**src/rtl/snake_ladder_turn_ctrl.sv**
```systemverilog
// Two-player snake/ladder turn sequencer: takes dice rolls, publishes target squares,
// waits for the piece animation to settle, applies one jump, detects the winner.
module snake_ladder_turn_ctrl #(
  parameter int GOAL_POS   = 40,
  parameter int SETTLE_CYC = 2_500_000
) (
  input  logic       iClk,
  input  logic       iRst,
  input  logic       iNew_Game,
  input  logic       iRoll_Valid,
  input  logic [2:0] iRoll_Val,
  output logic       oRoll_Ready,
  input  logic [5:0] iP1_Anim_Pos,
  input  logic [5:0] iP2_Anim_Pos,
  output logic [5:0] oP1_Pos,
  output logic [5:0] oP2_Pos,
  output logic       oTurn,
  output logic       oBusy,
  output logic       oWinner_Valid,
  output logic       oWinner
);

  localparam int            CW        = $clog2(SETTLE_CYC + 1);
  localparam logic [CW-1:0] SETTLE_LD = CW'(SETTLE_CYC);
  localparam logic [6:0]    GOAL7     = 7'(GOAL_POS);
  localparam logic [5:0]    GOAL6     = 6'(GOAL_POS);

  typedef enum logic [2:0] {
    S_WAIT_ROLL,
    S_WAIT_LAND,
    S_JUMP,
    S_WAIT_JUMP,
    S_CHECK_WIN,
    S_NEXT_TURN,
    S_GAME_OVER
  } state_t;

  state_t        r_state, w_state_nxt;
  logic [5:0]    r_p1_pos, r_p2_pos;
  logic          r_turn, r_winner, r_armed;
  logic [CW-1:0] r_cnt, w_cnt_nxt;
  logic          w_turn_nxt, w_winner_nxt, w_pub, w_xfer, w_jump_hit;
  logic [5:0]    w_pos, w_anim, w_new_pos, w_jump_dst, w_p1_nxt, w_p2_nxt;
  logic [6:0]    w_sum;

  assign w_pos  = r_turn ? r_p2_pos : r_p1_pos;
  assign w_anim = r_turn ? iP2_Anim_Pos : iP1_Anim_Pos;
  assign w_sum  = {1'b0, w_pos} + {4'b0, iRoll_Val};
  assign w_xfer = iRoll_Valid & oRoll_Ready;

  always_comb begin
    w_jump_hit = 1'b1;
    w_jump_dst = w_pos;
    case (w_pos)
      6'd3:    w_jump_dst = 6'd10;
      6'd8:    w_jump_dst = 6'd17;
      6'd23:   w_jump_dst = 6'd30;
      6'd11:   w_jump_dst = 6'd0;
      6'd26:   w_jump_dst = 6'd14;
      6'd35:   w_jump_dst = 6'd32;
      default: w_jump_hit = 1'b0;
    endcase
  end

  always_comb begin
    w_state_nxt  = r_state;
    w_turn_nxt   = r_turn;
    w_winner_nxt = r_winner;
    w_cnt_nxt    = r_cnt;
    w_pub        = 1'b0;
    w_new_pos    = w_pos;
    case (r_state)
      S_WAIT_ROLL: begin
        if (w_xfer && iRoll_Val != 3'd0 && iRoll_Val != 3'd7) begin
          if (w_sum > GOAL7) begin
            w_state_nxt = S_NEXT_TURN;
          end else begin
            w_pub       = 1'b1;
            w_new_pos   = w_sum[5:0];
            w_cnt_nxt   = SETTLE_LD;
            w_state_nxt = S_WAIT_LAND;
          end
        end
      end
      // Settle timer restarts whenever the piece is not on its target square.
      S_WAIT_LAND, S_WAIT_JUMP: begin
        if (w_anim != w_pos) begin
          w_cnt_nxt = SETTLE_LD;
        end else if (r_cnt == '0) begin
          w_state_nxt = (r_state == S_WAIT_LAND) ? S_JUMP : S_CHECK_WIN;
        end else begin
          w_cnt_nxt = r_cnt - 1'b1;
        end
      end
      S_JUMP: begin
        if (w_jump_hit) begin
          w_pub       = 1'b1;
          w_new_pos   = w_jump_dst;
          w_cnt_nxt   = SETTLE_LD;
          w_state_nxt = S_WAIT_JUMP;
        end else begin
          w_state_nxt = S_CHECK_WIN;
        end
      end
      S_CHECK_WIN: begin
        if (w_pos == GOAL6) begin
          w_winner_nxt = r_turn;
          w_state_nxt  = S_GAME_OVER;
        end else begin
          w_state_nxt = S_NEXT_TURN;
        end
      end
      S_NEXT_TURN: begin
        w_turn_nxt  = ~r_turn;
        w_state_nxt = S_WAIT_ROLL;
      end
      S_GAME_OVER: w_state_nxt = S_GAME_OVER;
      default:     w_state_nxt = S_WAIT_ROLL;
    endcase
  end

  assign w_p1_nxt = (w_pub && !r_turn) ? w_new_pos : r_p1_pos;
  assign w_p2_nxt = (w_pub &&  r_turn) ? w_new_pos : r_p2_pos;

  always_ff @(posedge iClk or posedge iRst) begin
    if (iRst) begin
      r_state <= S_WAIT_ROLL;
    end else if (iNew_Game) begin
      r_state <= S_WAIT_ROLL;
    end else begin
      r_state <= w_state_nxt;
    end
  end

  // r_armed keeps oRoll_Ready low for the first cycle after reset or a new game.
  always_ff @(posedge iClk or posedge iRst) begin
    if (iRst) begin
      r_p1_pos <= '0;
      r_p2_pos <= '0;
      r_turn   <= 1'b0;
      r_winner <= 1'b0;
      r_cnt    <= '0;
      r_armed  <= 1'b0;
    end else if (iNew_Game) begin
      r_p1_pos <= '0;
      r_p2_pos <= '0;
      r_turn   <= 1'b0;
      r_winner <= 1'b0;
      r_cnt    <= '0;
      r_armed  <= 1'b0;
    end else begin
      r_p1_pos <= w_p1_nxt;
      r_p2_pos <= w_p2_nxt;
      r_turn   <= w_turn_nxt;
      r_winner <= w_winner_nxt;
      r_cnt    <= w_cnt_nxt;
      r_armed  <= 1'b1;
    end
  end

  assign oRoll_Ready   = r_armed && (r_state == S_WAIT_ROLL);
  assign oBusy         = (r_state != S_WAIT_ROLL) && (r_state != S_GAME_OVER);
  assign oWinner_Valid = (r_state == S_GAME_OVER);
  assign oWinner       = r_winner;
  assign oP1_Pos       = r_p1_pos;
  assign oP2_Pos       = r_p2_pos;
  assign oTurn         = r_turn;

endmodule

```
**config.mk**
```make
export PLATFORM = ihp-sg13g2
export DESIGN_NAME = snake_ladder_turn_ctrl
export DESIGN_NICKNAME = d
export VERILOG_FILES = /design/src/rtl/snake_ladder_turn_ctrl.sv
export SDC_FILE = /design/constraint.sdc
export NUM_CORES = 1
export LEC_CHECK = 0
export ABC_CLOCK_PERIOD_IN_PS = 2400
export BUFFER_PORTS_ARGS = -buffer_cell sg13g2_buf_2
export CAP_MARGIN = 20
export CORE_MARGIN = 20
export CORE_UTILIZATION = 60
export DETAILED_ROUTE_END_ITERATION = 10
export PLACE_DENSITY = 0.8
export SLEW_MARGIN = 20
export SYNTH_ARGS = -nofsm -noshare
export SYNTH_HDL_FRONTEND = slang
export SYNTH_SLANG_ARGS = --single-unit
```
**constraint.sdc**
```tcl
create_clock -name iClk -period 2.4 [get_ports iClk]
set_input_delay 0.48 -clock iClk [delete_from_list [all_inputs] [get_ports iClk]]
set_output_delay 0.48 -clock iClk [all_outputs]
set_load 0.005 [all_outputs]
```
==> flow_metrics.tcl, run 1 <==
set metrics [dict create \
    clockBufferDepth 2 \
    worstPathCellList "buf_1 > buf_1 > mux2_1 > nor2b_2 > a22oi_1 > a221oi_1 > o21ai_1 > and3_1 > buf_1 > or3_1 > a21oi_1" \
    leakage_nw 228.8 \
    cts_tree "done" \
    muxShareOfSynthArea 0.07332 \
    slowest_stage "a221oi_1" \
    synth-compound-area-share 0.1859 \
    synth_nets 420 \
    seq_area_frac_synth 0.3428 \
    whs_endpoint "r_cnt[18]" \
    synth_comb_area_leader "simple AND/OR/NAND/NOR gates" \
    antenna_cells 0 \
    placed_cells 439 \
    design_area_um2 6042 \
    r2r_slack_ps 260 \
    hold_viol 0 \
    place_area_um2 5911 \
    hp-start "r_cnt[18]" \
    yosysUniqueCellTypes 37 \
    r2r-start "oTurn" \
    min_period_ps 2140 \
    ys.flop_type "dfrbpq_1" \
    grt-ovfl-total 0 \
    drive_gt1_frac 0.1362 \
    num_rows 25 \
    yosysWarnings 1 \
    tightest_slew_ps 380.7 \
    gp_congestion 0.5712 \
    r2r_end "r_cnt[21]" \
    track_usage 0.08004 \
    grt_pass1_vias 2873 \
    cp.arrival_ps 2240 \
    critPathRequiredTime_ps 2500 \
    endpoint_kind "flip-flop" \
    cts_max_level 3 \
    criticalPathCategory "reg2reg" \
    area.sequential_um2 1960 \
    dieArea_um2 18940 \
    clk_latency_ps 230 \
    syn_area_per_cell_um2 14.26 \
    numPortBuffers 35 \
    drv_slew 0 \
    grt_max_degree 9 \
    synth-simple-area-share 0.2539 \
    dr.max_layer_used "Metal5" \
    route.metal4.wl_um 462 \
    fin_ws_ps 259.7 \
    hold_path_class "reg2reg" \
    drt_iter0_markers 187 \
    dpl.hpwl_mm 8.820 \
    drt_first_pass_iters 4 \
    grt_setup_unrepaired "no" \
    max_freq_ghz 0.4672 \
    start_util 0.6209 \
    cts_root_buf "buf_4" \
    tns_ps 0 \
    wl_per_cell_um 24.96 \
    cts_hold_buf 0 \
    synth.area.top_cells "dfrbpq_1 34%, mux2_1 6.7%, o21ai_1 6.2%" \
    antenna_found_initial 0 \
    grt_pass1_wl_mm 17.74 \
    cts_post_setup_buffers_inserted 0 \
    synth_xor_area_frac 0.05078 \
    hold_path_depth 2 \
    stdcell_count 448 \
    ant_nets 0 \
    multi_input_area_um2 3224 \
    ff2ff_path_depth 11 \
    startpoint_type "flip-flop" \
    core_um2 9208 \
    pin_count 36 \
    viasPerCell 6.795 \
    finalClockSkew_ps 4.051 \
    crit_family "compound AO/OA/AOI/OAI gates" \
    nWellTaps 0 \
    peakVddDrop_mv 2.077 \
    wl_metal2_mm 5.864 \
    num_vias 3044 \
    wirelength_mm 11.18 \
    fill_cells 466 \
    synth_top_area_frac 0.3428 \
    metal3_length_mm 4.849 \
    syn-cell-area_um2 5717 \
    drc_errors 0 \
    synth_area_leader_cell "dfrbpq_1" \
    area_delta_synth_final_pct 5.681 \
    status "finished, final reports clean" \
    setup_violations 0 \
    numCtsBuffers 9 \
    path_buf_inv 3 \
    crit_path_frequent_cell "buf_1" \
    fin_nets 469 \
    relSlewSlack 0.8482 \
    finalCritPeriodShare 0.8918 \
    final_util 0.6562 \
    synth_seq_cells 40 \
    max-cap-violations 0 \
    clock_sinks 40 \
    fp.dieH_um 137.6 \
    drv_fanout 0 \
    cts_resized 0 \
    slowest_delay_ps 320 \
    pwr_density_cell_nw_per_um2 251.0 \
    syn_inst 401 \
    clkTransAtPathRegs_ps 40 \
    crit_path_max_fanout 8 \
    dp_slack_ps 224.7 \
    die_w_um 137.6 \
]
-- state kept, by name, indices dropped and copies added, names as in the netlist --
name     cells
oP1_Pos      6
oP2_Pos      6
oTurn        1
oWinner      1
r_armed      1
r_cnt       22
r_state      3
-- worst register-to-register path: stages, from the launching register on --
cell,delay [ps]
dfrbpq_1,220
buf_1,190
buf_1,160
mux2_1,130
nor2b_2,140
a22oi_1,90
a221oi_1,320
o21ai_1,190
and3_1,210
buf_1,140
or3_1,150
a21oi_1,80
-- cell usage in the layout (no fill, tap or decap), drive strengths merged, types with 2 or more instances in the layout --
cell    Yosys  layout
nor2       24      24
xor2       14      14
a21oi      38      38
mux2       21      21
nand2b      6       6
or2         6       6
nor2b      12      12
or3         4       4
buf        35      82
a21o       10      10
nand2      30      30
dfrbpq     40      40
and4        3       3
o21ai      39      39
xnor2       6       6
and3        3       3
nor4       10      10
nand3      14      14
nor3       21      21
a221oi      8       8
and2       18      18
nand3b      2       2
a22oi      11      11
inv        23      23
-- report_power, final --
part | internal [mW] | switching, mW | total (mW)
Clock | 0.137 | 0.147 | 0.284
Sequential | 0.940 | 0.0244 | 0.964
Combinational | 0.117 | 0.151 | 0.268
Total | 1.19 | 0.322 | 1.52
-- cells in the mapped netlist (2+ instances only) --
library cell  number
and4_1             2
nor4_2             4
nor4_1             6
nand3b_1           2
buf_4              7
nor2b_1            9
inv_1             21
a21oi_1           38
and3_1             3
a21o_1             9
nor2_2             2
nor2b_2            3
nand2b_1           5
a22oi_1           11
dfrbpq_1          40
inv_2              2
or2_1              6
nor3_1            21
mux2_1            21
o21ai_1           39
xnor2_1            6
nor2_1            22
a221oi_1           8
nand2_1           30
and2_1            18
or3_1              4
buf_1             13
nand3_1           14
buf_2             10
xor2_1            14
buf_8              5
-- cells by family after synthesis --
logic type | count (synthesis)
simple gates | 155
mux | 22
flops | 40
xor+xnor | 20
compound gates | 106
buf+inv | 58
-- stage by stage --
step	hold slack, ps	power (mW)
3_5_place_dp	304.4	1.239
3_3_place_gp	300.5	1.231
5_1_grt	335.5	1.569
6_report	316.1	1.517
2_1_floorplan	279.2	1.184
4_1_cts	318.0	1.515
-- worst max-delay path by stage --
| stage | startpoint | end | slack (ps) | depth (start not counted) |
|---|---|---|---|---|
| 5_1_grt | oP2_Pos[1] | oP2_Pos[1] | 100 | 9 |
| 2_1_floorplan | iRoll_Val[0] | r_cnt[12] | 600 | 11 |
| 3_3_place_gp | iRoll_Val[0] | oP1_Pos[1] | 320 | 9 |
| 4_1_cts | oTurn | r_cnt[21] | 300 | 11 |
| 3_5_place_dp | iRoll_Val[0] | oP2_Pos[2] | 220 | 8 |
| 6_report | oTurn | r_cnt[21] | 260 | 11 |
-- layer usage --
| metal | GRT usage | up-vias |
|---|---|---|
| Metal1 | - | 1526 |
| Metal2 | 0.2111 | 1440 |
| Metal3 | 0.1203 | 75 |
| Metal4 | 0 | 3 |
| Metal5 | 0 | - |
-- area by class of cell --
cell class	count	area share
clock buffers	9	0.02162
inverters	23	0.02132
multi-input cells	303	0.5336
flip-flops and latches	40	0.3243
repair buffers	73	0.09910
No activity file was read; power rests on OpenSTA's default activity.
==> run 2, diff against run 1 <==
Settings changed: ABC_AREA set to 1, CORE_UTILIZATION 60 to 59, RECOVER_POWER set to 100.
==> run 2 against run 1 <==
  * Utilization is 4.4 points higher
  * Sequential share of layout area up 2.7 points
  * Final area shrank 7.6%
  * Sequential power is 22% higher
  * Clock power is essentially flat
  * Count of clock-buffer cells in the layout unchanged
  * Largest power group is now combinational cells
  * Critical path depth grew 5
  * Largest cell class unchanged
  * Die area decreased by 8.0%
  * Via count down 10%
==> flow_metrics.tcl, run 2 <==
set metrics [dict create \
    status "finished, final reports clean" \
    fill_cells 419 \
    endpoint_kind "flip-flop" \
    yosysMostFrequentCell "nand2_1" \
    ys.flop_type "dfrbpq_1" \
    grt_pass1_wl_mm 16.30 \
    relSlewSlack 0.8744 \
    clock_sinks 40 \
    use_metal3 0.1319 \
    cts_max_level 3 \
    pin_count 36 \
    grt-ovfl-total 0 \
    critPathRequiredTime_ps 2480 \
    leakage_nw 171.1 \
    synth_area_leader_cell "dfrbpq_1" \
    gp_congestion 0.5262 \
    area_delta_synth_final_pct 11.69 \
    peakVddDrop_mv 5.490 \
    syn-cell-area_um2 4997 \
    slowest_stage "nand3_1" \
    crit_path_frequent_cell "nand2_1" \
    grt_max_degree 9 \
    synth_seq_cells 40 \
    drv_fanout 0 \
    syn_inst 385 \
    num_rows 23 \
    startpoint_type "flip-flop" \
    cts_post_setup_buffers_inserted 0 \
    numCtsBuffers 9 \
    yosysWarnings 1 \
    worstPathCellList "inv_4 > nand2_1 > nand2_2 > nand2_1 > inv_1 > a21oi_1 > nand2_1 > nand3_1 > inv_1 > o21ai_1 > nand3_1 > nand2_1 > nand2_2 > inv_1 > nand2_1 > o21ai_1" \
    viasPerCell 6.047 \
    synth_nets 404 \
    wirelength_mm 10.05 \
    slowest_delay_ps 290 \
    placed_cells 442 \
    busiest_layer "Metal2" \
    use_metal4 0.002970 \
    dieArea_um2 17430 \
    max_freq_ghz 0.4553 \
    criticalPathCategory "reg2reg" \
    grt_pass1_vias 2782 \
    min_period_ps 2196 \
    drv_slew 0 \
    start_util 0.6269 \
    fp.dieH_um 132.0 \
    layout_common_cells "68 x nand2_1, 50 x inv_1, 46 x nand3_1" \
    clk_latency_ps 220 \
    die_w_um 132.0 \
    drt_first_pass_iters 4 \
    fin_nets 472 \
    max-cap-violations 0 \
    seq_area_frac_synth 0.3922 \
    wl_per_cell_um 22.29 \
    p_total_mw 2.684 \
    crit_path_max_fanout 8 \
    cp.arrival_ps 2270 \
    pwr_density_cell_nw_per_um2 481.0 \
    use_metal2 0.1971 \
    synth_top_area_frac 0.3922 \
    clkTransAtPathRegs_ps 40 \
    stdcell_count 451 \
    tns_ps 0 \
    grt_setup_unrepaired "no" \
    crit_family "simple AND/OR/NAND/NOR gates" \
    finalCritPeriodShare 0.9151 \
    multi_input_area_um2 2633 \
    cts_tree "done" \
    dpl.hpwl_mm 8.091 \
    fin_ws_ps 203.8 \
    antenna_found_initial 0 \
    hold_viol 0 \
    hold_path_class "reg2reg" \
    syn_area_per_cell_um2 12.98 \
    drt_iter0_markers 169 \
    largest_register_ffs 22 \
    synth.area.top_cells "dfrbpq_1 39%, nand2_1 9.9%, nand3_1 8.4%" \
    ant_nets 0 \
    path_buf_inv 4 \
    numPortBuffers 35 \
    drc_errors 0 \
    tightest_slew_ps 315.1 \
    area.sequential_um2 1961 \
    dp_slack_ps 127.7 \
    antenna_cells 0 \
    ys_top_cells_by_count "68 x nand2_1, 50 x inv_1, 46 x nand3_1, 40 x dfrbpq_1, 34 x o21ai_1" \
    num_vias 2727 \
    final_common_cell "nand2_1" \
    track_usage 0.08089 \
    setup_violations 0 \
    top_register "r_cnt" \
    finalClockSkew_ps 5.654 \
    drive_gt1_frac 0.1175 \
    core_um2 7971 \
    nWellTaps 0 \
    cts_root_buf "buf_4" \
    clockBufferDepth 2 \
    yosysUniqueCellTypes 30 \
]
-- run 2: cell count changes in the layout (fill, tap and decap cells not counted), sizes merged, moves of 11 or more --
cell,previous run,this run
xor2,14,3
and2,18,1
inv,23,52
nand2,30,76
nand3,14,46
a21oi,38,20
mux2,21,4
-- run 2: worst paths after layout --
check                      depth (start not counted)  slack (ps)    endpoint        from
max                                               16         200  oP1_Pos[4]       oTurn
min                                                2         310  oP2_Pos[3]  oP2_Pos[3]
max reg2reg                                       16         200  oP1_Pos[4]       oTurn
min reg2reg                                        2         310  oP2_Pos[3]  oP2_Pos[3]
max in group asynchronous                          4        1280   r_cnt[11]        iRst
min in group asynchronous                          2         620   r_cnt[18]        iRst
-- run 2: layer usage --
metal / part of all wire / vias up / wire, um
Metal1: - / 1427 / -
Metal2: 0.50 / 1214 / 5043
Metal3: 0.46 / 82 / 4613
Metal4: 0.039 / 4 / 388
Metal5: 0.00060 / - / 6
-- run 2: final cells by class --
class                           count  share of cell area
Timing Repair Buffer               67              0.1014
Clock buffer                        9             0.02341
Inverter                           52             0.05202
Sequential cell                    40              0.3514
Multi-Input combinational cell    283              0.4717
-- run 2: cell families after synthesis --
kind of cell | count (synthesis) | synth area share
flip-flops | 40 | 0.3922
XOR/XNOR | 19 | 0.05519
buffers and inverters | 62 | 0.08061
AND/OR/NAND/NOR | 202 | 0.3482
multiplexers | 4 | 0.01452
AO/OA/AOI/OAI | 58 | 0.1093
-- run 2: where the power goes --
part           internal [mW]  switching, mW
Combinational          0.493          0.732
Clock                  0.137          0.145
Sequential              1.10         0.0776
Total                   1.73          0.955
-- run 2: stage by stage --
stage                     hold WS, ps  area, um2    util
after floorplan                 278.5       4997       -
after global placement          292.1       5478  0.6872
after detailed placement        298.3       5478  0.6872
after CTS                       315.3       5608  0.7036
after global routing            325.9       5581  0.7002
final                           308.9       5581  0.7002
-- run 2: worst reg2reg max path, stage delays in order, from the launching register on --
cell,delay [ps]
dfrbpq_2,260
inv_4,50
nand2_1,60
nand2_2,110
nand2_1,70
inv_1,40
a21oi_1,110
nand2_1,90
nand3_1,90
inv_1,60
o21ai_1,270
nand3_1,290
nand2_1,130
nand2_2,130
inv_1,140
nand2_1,80
o21ai_1,60
-- run 2: timing repair --
item	in CTS	in global routing
endpoints found under the setup margin	0	23
gates resized for setup	0	2
hold buffers	0	0
==> run 3, diff against run 2 <==
Settings changed: CORE_UTILIZATION 59 to 30, PLACE_DENSITY 0.8 to 0.45.
==> run 3 against run 2 <==
  * Final cell count unchanged
  * First-iteration DRC count decreased by 49%
  * Sequential cell count unchanged
  * Clock power increased by 5%
  * Hold slack improved by 0.84 ps
  * Largest cell class unchanged
==> flow_metrics.tcl, run 3 (synthesis results as in run 2) <==
set metrics [dict create \
    dp_slack_ps 159.0 \
    fill_cells 1100 \
    max-cap-violations 0 \
    status "finished, final reports clean" \
    p_total_mw 2.607 \
    drv_fanout 0 \
    grt_setup_unrepaired "no" \
    start_util 0.3114 \
    layout_common_cells "68 x nand2_1, 50 x inv_1, 46 x nand3_1" \
    grt_pass1_vias 2773 \
    startpoint_type "flip-flop" \
    nWellTaps 0 \
    numCtsBuffers 9 \
    drt_iter0_markers 86 \
    clk_latency_ps 230 \
    leakage_nw 666.9 \
    fin_nets 472 \
    viasPerCell 5.863 \
    cts_max_level 3 \
    core_um2 16050 \
    tns_ps 0 \
    stdcell_count 451 \
    die_w_um 169.1 \
    cp.arrival_ps 2210 \
    fp.dieH_um 169.1 \
    gp_congestion 0.4770 \
    num_rows 33 \
    finalClockSkew_ps 11.81 \
    criticalPathCategory "reg2reg" \
    drc_errors 0 \
    setup_violations 0 \
    finalCritPeriodShare 0.8866 \
    clockBufferDepth 2 \
    hold_slack_ps 309.7 \
    hold_path_class "reg2reg" \
    place_area_um2 5436 \
    drv_slew 0 \
    cts_root_buf "buf_4" \
    clkTransAtPathRegs_ps 40 \
    top_register "r_cnt" \
    final_util 0.3457 \
    design_area_um2 5547 \
    pin_count 36 \
    clock_sinks 40 \
    ant_nets 0 \
    antenna_cells 0 \
    critPathRequiredTime_ps 2490 \
    dpl.hpwl_mm 8.452 \
    cts_tree "done" \
    max_freq_ghz 0.4700 \
    wl_per_cell_um 23.63 \
    dieArea_um2 28580 \
    grt-ovfl-total 0 \
    peakVddDrop_mv 3.912 \
    numPortBuffers 35 \
    drt_first_pass_iters 4 \
    final_common_cell "nand2_1" \
    endpoint_kind "flip-flop" \
    wirelength_mm 10.66 \
    drive_gt1_frac 0.1175 \
    crit_path_max_fanout 8 \
    area_delta_synth_final_pct 11.00 \
    tightest_slew_ps 234.1 \
    placed_cells 442 \
    grt_pass1_wl_mm 17.35 \
    num_vias 2644 \
    pwr_density_cell_nw_per_um2 470.0 \
    grt_max_degree 9 \
    cts_hold_buf 0 \
    relSlewSlack 0.9066 \
    min_period_ps 2128 \
    fin_ws_ps 272.1 \
    antenna_found_initial 0 \
    largest_register_ffs 22 \
    hold_viol 0 \
    track_usage 0.05329 \
]
## run 3: changes by cell type in the layout (fill, tap and decap cells not counted), moves of 2 or more
cell	before	now
a21oi_1	20	17
a21oi_2	0	3
buf_1	42	44
nor2_2	2	5
nor2_1	28	25
buf_8	2	0
## run 3: area by class of cell
class,count,area [um2],share of cell area
flip-flops and latches,40,1960,0.3533
clock buffers,9,130.6,0.02355
inverters,52,290.3,0.05234
multi-input cells,283,2638,0.4756
repair buffers,67,528.0,0.09519
## run 3: power breakdown
part | total [mW] | switching (mW) | internal [mW]
Sequential | 1.16 | 0.0682 | 1.10
Combinational | 1.14 | 0.719 | 0.426
Clock | 0.297 | 0.159 | 0.138
Total | 2.61 | 0.946 | 1.66
## run 3: path summary, 6_finish.rpt
check / start / end / slack, ps / depth (start not counted)
setup / recovery: r_cnt[0] / r_cnt[2] / 270 / 14
hold / removal: oP1_Pos[2] / oP1_Pos[2] / 310 / 2
setup reg to reg: r_cnt[0] / r_cnt[2] / 270 / 14
hold reg to reg: oP1_Pos[2] / oP1_Pos[2] / 310 / 2
max in group asynchronous: iRst / r_cnt[15] / 1230 / 4
min in group asynchronous: iRst / r_armed / 630 / 2
## run 3: per-layer routing
layer	GRT usage	vias up	routed length, um	part of all wire
Metal1	-	1432	-	-
Metal3	0.09137	35	5126	0.48
Metal2	0.1255	1175	5418	0.51
Metal5	0	-	12	0.0011
Metal4	0	2	102	0.0096
## run 3: repair_timing
| action | 4_1_cts | 5_1_grt |
|---|---|---|
| hold endpoints to repair | 0 | 0 |
| endpoints found under the setup margin | 0 | 19 |
| setup buffers | 0 | 0 |
| gates resized for setup | 0 | 5 |
## run 3: worst max-delay path: stages (launching register included)
cell and delay (ps):
dfrbpq_1 230, nor3_2 160, nand2_2 90, nor2_2 80
nand4_1 180, nor2_2 90, nand3_1 160, nor3_1 230
nand2_2 110, nor2_2 110, nand2_1 80, nand2b_2 60
nand2_2 90, buf_1 190, o21ai_1 130
